--- src/rtl/mem_stage.sv ---
// Memory-access stage: data-memory req/ack handshake with timeout, byte-lane steering, load alignment/extension, MEM/WB register.
// Optional MISALIGN_TRAP_EN: misaligned H/W accesses skip the bus and retire with o_trap=1.
module mem_stage #(
   parameter int         XLEN    = 32,
   parameter logic [3:0] ACK_TMO = 4'd15
) (
   input  logic            i_clk,
   input  logic            i_rst_n,
   input  logic            i_vld,
   input  logic [XLEN-1:0] i_res,
   input  logic            i_mem_rd,
   input  logic            i_mem_wr,
   input  logic [2:0]      i_funct3,
   input  logic            i_flush,
   input  logic [4:0]      i_rd_waddr,
   input  logic            i_rd_wen,
   input  logic [XLEN-1:0] i_inst,
   input  logic [XLEN-1:0] i_pc,
   input  logic [XLEN-1:0] i_nxt_pc,
   input  logic [4:0]      i_rs1_raddr,
   input  logic [4:0]      i_rs2_raddr,
   input  logic [XLEN-1:0] i_rs1_rdata,
   input  logic [XLEN-1:0] i_rs2_rdata,
   output logic            o_dmem_req,
   output logic [XLEN-1:0] o_dmem_addr,
   output logic            o_dmem_wen,
   output logic [3:0]      o_dmem_mask,
   output logic [XLEN-1:0] o_dmem_wdata,
   input  logic            i_dmem_ack,
   input  logic [XLEN-1:0] i_dmem_rdata,
   output logic            o_stall,
   output logic            o_mem_reg,
   output logic [XLEN-1:0] o_dmem_rdata,
   output logic [XLEN-1:0] o_res,
   output logic            o_vld,
   output logic [4:0]      o_rd_waddr,
   output logic            o_rd_wen,
   output logic [XLEN-1:0] o_inst,
   output logic [XLEN-1:0] o_pc,
   output logic [XLEN-1:0] o_nxt_pc,
   output logic [4:0]      o_rs1_raddr,
   output logic [4:0]      o_rs2_raddr,
   output logic [XLEN-1:0] o_rs1_rdata,
   output logic [XLEN-1:0] o_rs2_rdata
`ifdef MISALIGN_TRAP_EN
   ,
   output logic            o_trap
`endif
);

   // state  | meaning
   // IDLE   | no access outstanding; request follows memop combinationally
   // WAIT   | request held, waiting for ack or timeout
   localparam logic [0:0] S_IDLE = 1'b0;
   localparam logic [0:0] S_WAIT = 1'b1;

   logic [0:0]      state;
   logic [3:0]      tmo_cnt;
   logic [1:0]      a_lo;
   logic            misalign;
   logic            memop;
   logic            in_wait;
   logic            abandon;
   logic            req_int;
   logic            stall_int;
   logic            wb_vld;
   logic [1:0]      rd_sh;
   logic [3:0]      mask_int;
   logic [XLEN-1:0] wdata_int;
   logic [XLEN-1:0] rd_shifted;
   logic [XLEN-1:0] ld_data;

   assign a_lo = i_res[1:0];

`ifdef MISALIGN_TRAP_EN
   assign misalign = i_vld & (i_mem_rd | i_mem_wr) &
                     (((i_funct3[1:0] == 2'b01) & a_lo[0]) |
                      ((i_funct3[1:0] == 2'b10) & (a_lo != 2'b00)));
`else
   assign misalign = 1'b0;
`endif

   assign memop   = i_vld & (i_mem_rd | i_mem_wr) & ~misalign;
   assign in_wait = (state == S_WAIT);
   // tmo_cnt equals the number of the current WAIT cycle, so the last one is ACK_TMO
   assign abandon   = in_wait & ~i_dmem_ack & (tmo_cnt == ACK_TMO);
   assign req_int   = in_wait | memop;
   assign stall_int = in_wait ? (~i_dmem_ack & ~abandon) : (memop & ~i_dmem_ack);
   assign wb_vld    = i_vld & ~i_flush & ~abandon & ~stall_int;

   always_ff @(posedge i_clk) begin
      if (!i_rst_n) begin
         state   <= S_IDLE;
         tmo_cnt <= 4'd0;
      end else begin
         case (state)
            S_IDLE: begin
               if (memop && !i_dmem_ack) begin
                  state   <= S_WAIT;
                  tmo_cnt <= 4'd1;
               end
            end
            default: begin
               if (i_dmem_ack || abandon) begin
                  state   <= S_IDLE;
                  tmo_cnt <= 4'd0;
               end else begin
                  tmo_cnt <= tmo_cnt + 4'd1;
               end
            end
         endcase
      end
   end

   always_comb begin
      mask_int  = 4'b1111;
      wdata_int = i_rs2_rdata;
      rd_sh     = 2'b00;
      case (i_funct3[1:0])
         2'b00: begin
            rd_sh     = a_lo;
            wdata_int = {4{i_rs2_rdata[7:0]}};
            if (i_mem_wr) mask_int = 4'b0001 << a_lo;
         end
         2'b01: begin
            rd_sh     = {a_lo[1], 1'b0};
            wdata_int = {2{i_rs2_rdata[15:0]}};
            if (i_mem_wr) mask_int = 4'b0011 << {a_lo[1], 1'b0};
         end
         default: ;
      endcase
      rd_shifted = i_dmem_rdata >> {rd_sh, 3'b000};
      case (i_funct3)
         3'b000:  ld_data = {{24{rd_shifted[7]}}, rd_shifted[7:0]};
         3'b001:  ld_data = {{16{rd_shifted[15]}}, rd_shifted[15:0]};
         3'b100:  ld_data = {24'd0, rd_shifted[7:0]};
         3'b101:  ld_data = {16'd0, rd_shifted[15:0]};
         default: ld_data = i_dmem_rdata;
      endcase
   end

   assign o_dmem_req   = i_rst_n & req_int;
   assign o_stall      = i_rst_n & stall_int;
   assign o_dmem_wen   = i_rst_n & i_mem_wr;
   assign o_dmem_addr  = {XLEN{i_rst_n}} & {i_res[XLEN-1:2], 2'b00};
   assign o_dmem_mask  = {4{i_rst_n}} & mask_int;
   assign o_dmem_wdata = {XLEN{i_rst_n}} & wdata_int;

   always_ff @(posedge i_clk) begin
      if (!i_rst_n) begin
         o_mem_reg    <= 1'b0;
         o_dmem_rdata <= '0;
         o_res        <= '0;
         o_vld        <= 1'b0;
         o_rd_waddr   <= '0;
         o_rd_wen     <= 1'b0;
         o_inst       <= '0;
         o_pc         <= '0;
         o_nxt_pc     <= '0;
         o_rs1_raddr  <= '0;
         o_rs2_raddr  <= '0;
         o_rs1_rdata  <= '0;
         o_rs2_rdata  <= '0;
`ifdef MISALIGN_TRAP_EN
         o_trap       <= 1'b0;
`endif
      end else begin
         o_mem_reg    <= i_mem_rd;
         o_dmem_rdata <= ld_data;
         o_res        <= i_res;
         o_vld        <= wb_vld;
         o_rd_waddr   <= i_rd_waddr;
         o_rd_wen     <= wb_vld & i_rd_wen & ~misalign;
         o_inst       <= i_inst;
         o_pc         <= i_pc;
         o_nxt_pc     <= i_nxt_pc;
         o_rs1_raddr  <= i_rs1_raddr;
         o_rs2_raddr  <= i_rs2_raddr;
         o_rs1_rdata  <= i_rs1_rdata;
         o_rs2_rdata  <= i_rs2_rdata;
`ifdef MISALIGN_TRAP_EN
         o_trap       <= wb_vld & misalign;
`endif
      end
   end

endmodule
--- config.mk ---
export PLATFORM = ihp-sg13g2
export DESIGN_NAME = mem_stage
export DESIGN_NICKNAME = d
export VERILOG_FILES = /design/src/rtl/mem_stage.sv
export SDC_FILE = /design/constraint.sdc
export NUM_CORES = 1
export LEC_CHECK = 0
export ABC_AREA = 1
export BUFFER_PORTS_ARGS = -buffer_cell sg13g2_buf_1
export CAP_MARGIN = 25
export CORE_ASPECT_RATIO = 0.8
export CORE_MARGIN = 30
export CORE_UTILIZATION = 47
export DETAILED_ROUTE_END_ITERATION = 10
export PLACE_DENSITY = 0.83
export SLEW_MARGIN = 15
export SYNTH_ARGS = -nofsm -noshare
export SYNTH_HDL_FRONTEND = slang
export SYNTH_SLANG_ARGS = --single-unit
--- constraint.sdc ---
create_clock -name i_clk -period 1.6 [get_ports i_clk]
set_clock_uncertainty 0.1 [all_clocks]
set_input_delay 0.08 -clock i_clk [delete_from_list [all_inputs] [get_ports i_clk]]
set_output_delay 0.08 -clock i_clk [all_outputs]
set_load 0.02 [all_outputs]
==> flow_metrics.py <==
metrics = {
    "floorplan": {
        "initial_core_util": 0.473,
        "row_count": 46,
        "taps": 0,
        "dieArea_um2": 65200,
        "io_pins": 563,
        "die_x_um": 278,
        "die_h_um": 235,
        "coreArea_um2": 37800,
    },
    "sta": {
        "fin_crit_ps": 1580,
        "drv_slew": 0,
        "setup_viol": 0,
        "slew_headroom": 0.916,
        "worst_slew_pin_slew_ps": 211,
        "whs_ps": 25.8,
        "fin_crit_sh": 0.988,
        "tns_ps": 0,
        "fanout_violations": 0,
        "max_freq_ghz": 0.633,
        "finalHoldViolations": 0,
    },
    "pwr": {
        "power_per_cell_area_nw_per_um2": 533,
        "ir_drop_v": 0.0106,
        "p_int_mw": 12.7,
        "combPwrFrac": 0.113,
        "switching_share": 0.195,
        "p_leak_nw": 815,
        "finalPower_mw": 15.8,
        "switchingPower_mw": 3.08,
        "pwr-share-clk": 0.333,
        "seq_power_share": 0.555,
    },
    "cts": {
        "cts_max_level": 3,
        "cts_inserted_buffers": 40,
        "clk_latency_ps": 290,
        "cts_sinks": 247,
        "clockBufferDepth": 3,
        "cts_root_buf": "buf_8",
        "cts_tree": "done",
        "cts.reportedPaths.clkPinSlew_ps": 30,
    },
    "global_route": {
        "gr-total-overflow": 0,
        "grt_pass1_vias": 11500,
        "antenna_found_initial": 0,
        "grt_max_degree": 9,
        "grt_pass1_wl_mm": 110,
        "grt_usage": 0.156,
    },
    "place": {
        "hpwl_mm": 50.3,
        "place_inst": 1877,
        "gp_congestion": 0.642,
        "portBuffers": 560,
        "dpl_cell_area_um2": 23900,
    },
    "setup_path": {
        "cp_max_fo": 7,
        "r2r_slack_ps": 210,
        "worstSetupStartpointType": "primary input",
        "worst_r2r_endpoint": "o_rd_wen$_SDFF_PN0_",
        "path_class": "in -> reg",
        "arrival_ps": 1650,
        "worstPathRequired_ps": 1670,
        "reg2reg_depth": 7,
        "cp-startpoint": "i_res[0]",
        "worst_setup_path_end_kind": "flop",
        "rr_startpoint": "in_wait$_SDFF_PN0_",
    },
    "synthesis": {
        "synth_compound_area_frac": 0.0426,
        "yosys.area.top_type": "dfrbpq_1",
        "yosys.cell_count.top_type": "nand2_1",
        "ys.flop_type": "dfrbpq_1",
        "synth_comb_area_leader": "simple AND/OR/NAND/NOR gates",
        "netlist_area_um2": 17900,
        "ys_warn_count": 1,
        "ys_ff_latch": 247,
        "synth.top_cell.area_share": 0.676,
        "synth.area.mux_share": 0,
        "synth_cells": 1047,
        "synth_xor_area_frac": 0,
        "synth_common_cells": "nand2_1, inv_1, dfrbpq_1",
        "synth-simple-area-share": 0.171,
        "synth.avg_cell_area_um2": 17.1,
        "synthTopCellsByArea": "dfrbpq_1, nand2_1, inv_1, a21oi_1, o21ai_1",
        "seq_area_frac_synth": 0.676,
        "ys_types": 26,
    },
    "routing": {
        "firstDrtPassIters": 5,
        "routed_wl_mm": 80.5,
        "num_vias": 12200,
        "routed_via_density": 5.63,
        "wl_per_cell_um": 37.1,
        "drc": 0,
        "drtAntennaViolNets": 0,
        "first_iter_violations": 1488,
    },
    "layout": {
        "nNetsFinal": 2418,
        "drive_above_1_share": 0.0383,
        "final_area_um2": 29600,
        "diodes": 0,
        "finalNonFillerCells": 2168,
        "syn2layout_area_growth_pct": 65.6,
    },
    "outcome": {
        "run_status": "completed",
    },
    "worst_hold_path": {
        "hold_path_end": "o_dmem_rdata[26]$_SDFF_PN0_",
        "holdPathStages": 4,
        "min-delay-start": "i_dmem_rdata[26]",
        "hold_path.class": "in -> reg",
    },
    "job": {
        "drv_cap": 0,
    },
}
==> critical path: stages <==
cell and delay, ps:
dlygate4sd3_1 340, buf_1 130, nand2_2 100, buf_1 180, buf_2 160, a21oi_1 100, o21ai_1 80, a21oi_1 90
dlygate4sd3_1 390
==> worst max path at each step <==
stage,cells past startpoint,to,slack (ps)
floorplan,13,o_dmem_rdata[23]$_SDFF_PN0_,460
global placement,11,o_dmem_rdata[25]$_SDFF_PN0_,230
detailed placement,11,o_dmem_rdata[27]$_SDFF_PN0_,170
CTS,9,o_dmem_rdata[5]$_SDFF_PN0_,20
global route,12,o_dmem_rdata[20]$_SDFF_PN0_,-60
finish,9,o_dmem_rdata[3]$_SDFF_PN0_,20
==> final cells by class <==
type / count / area [µm²]
timing repair buffer: 881 / 8690
clock inverter: 1 / 5.44
sequential: 247 / 12100
multi-input combinational: 472 / 3820
tie: 249 / 1810
clock buffer: 41 / 1660
fill: 1246 / 8190
inverter: 277 / 1530
==> timing repair <==
action	CTS	global route
gates resized for setup	0	8
setup buffers	0	4
setup endpoints to repair	0	10
hold endpoints to repair	240	0
hold buffers	245	0
==> cell families (layout without fill, tap and decap cells) <==
| kind of cell | after synthesis | in the layout |
|---|---|---|
| buffers and inverters | 326 | 1200 |
| AOI/OAI and AO/OA | 82 | 82 |
| and+or+nand+nor | 390 | 390 |
| DFF | 247 | 247 |
| other | 2 | 249 |
==> power by group through the flow <==
stage	Combinational [mW]	Clock [mW]	Sequential (mW)
2_1_floorplan	0.453	0	8.97
3_3_place_gp	1.19	0	8.79
3_5_place_dp	1.22	0	8.80
4_1_cts	1.63	5.13	8.74
5_1_grt	1.89	5.45	8.77
6_report	1.78	5.25	8.76
==> stage by stage <==
| step | utilization | setup WS [ps] |
|---|---|---|
| 2_1_floorplan | - | 465 |
| 3_3_place_gp | 0.632 | 228 |
| 3_5_place_dp | 0.632 | 169 |
| 4_1_cts | 0.782 | 24.8 |
| 5_1_grt | 0.783 | -58.9 |
| 6_report | 0.783 | 19.3 |
==> cells in the final DEF (no fill, tap or decap) <==
master	count
nand3_1	25
nor3_1	4
buf_1	623
nor2b_1	20
nor2b_2	20
nand2_2	4
nor2_2	2
inv_1	275
inv_8	1
and2_1	1
dfrbpq_1	247
a21o_1	1
tielo	2
a22oi_1	2
a221oi_1	2
tiehi	247
o21ai_1	38
inv_2	1
buf_16	32
inv_4	1
a21oi_1	39
buf_2	7
buf_4	4
nand2_1	291
nor2_1	19
dlygate4sd3_1	245
buf_8	11
nand2b_1	3
and3_1	1
==> metal layers <==
layer / vias to the layer above / routed length, µm / GRT usage
Metal1: 5206 / - / -
Metal2: 5874 / 38500 / 0.399
Metal3: 1093 / 32700 / 0.226
Metal4: 39 / 8850 / 0.0209
Metal5: - / 405 / 0
(Power assumes the default switching activity.)
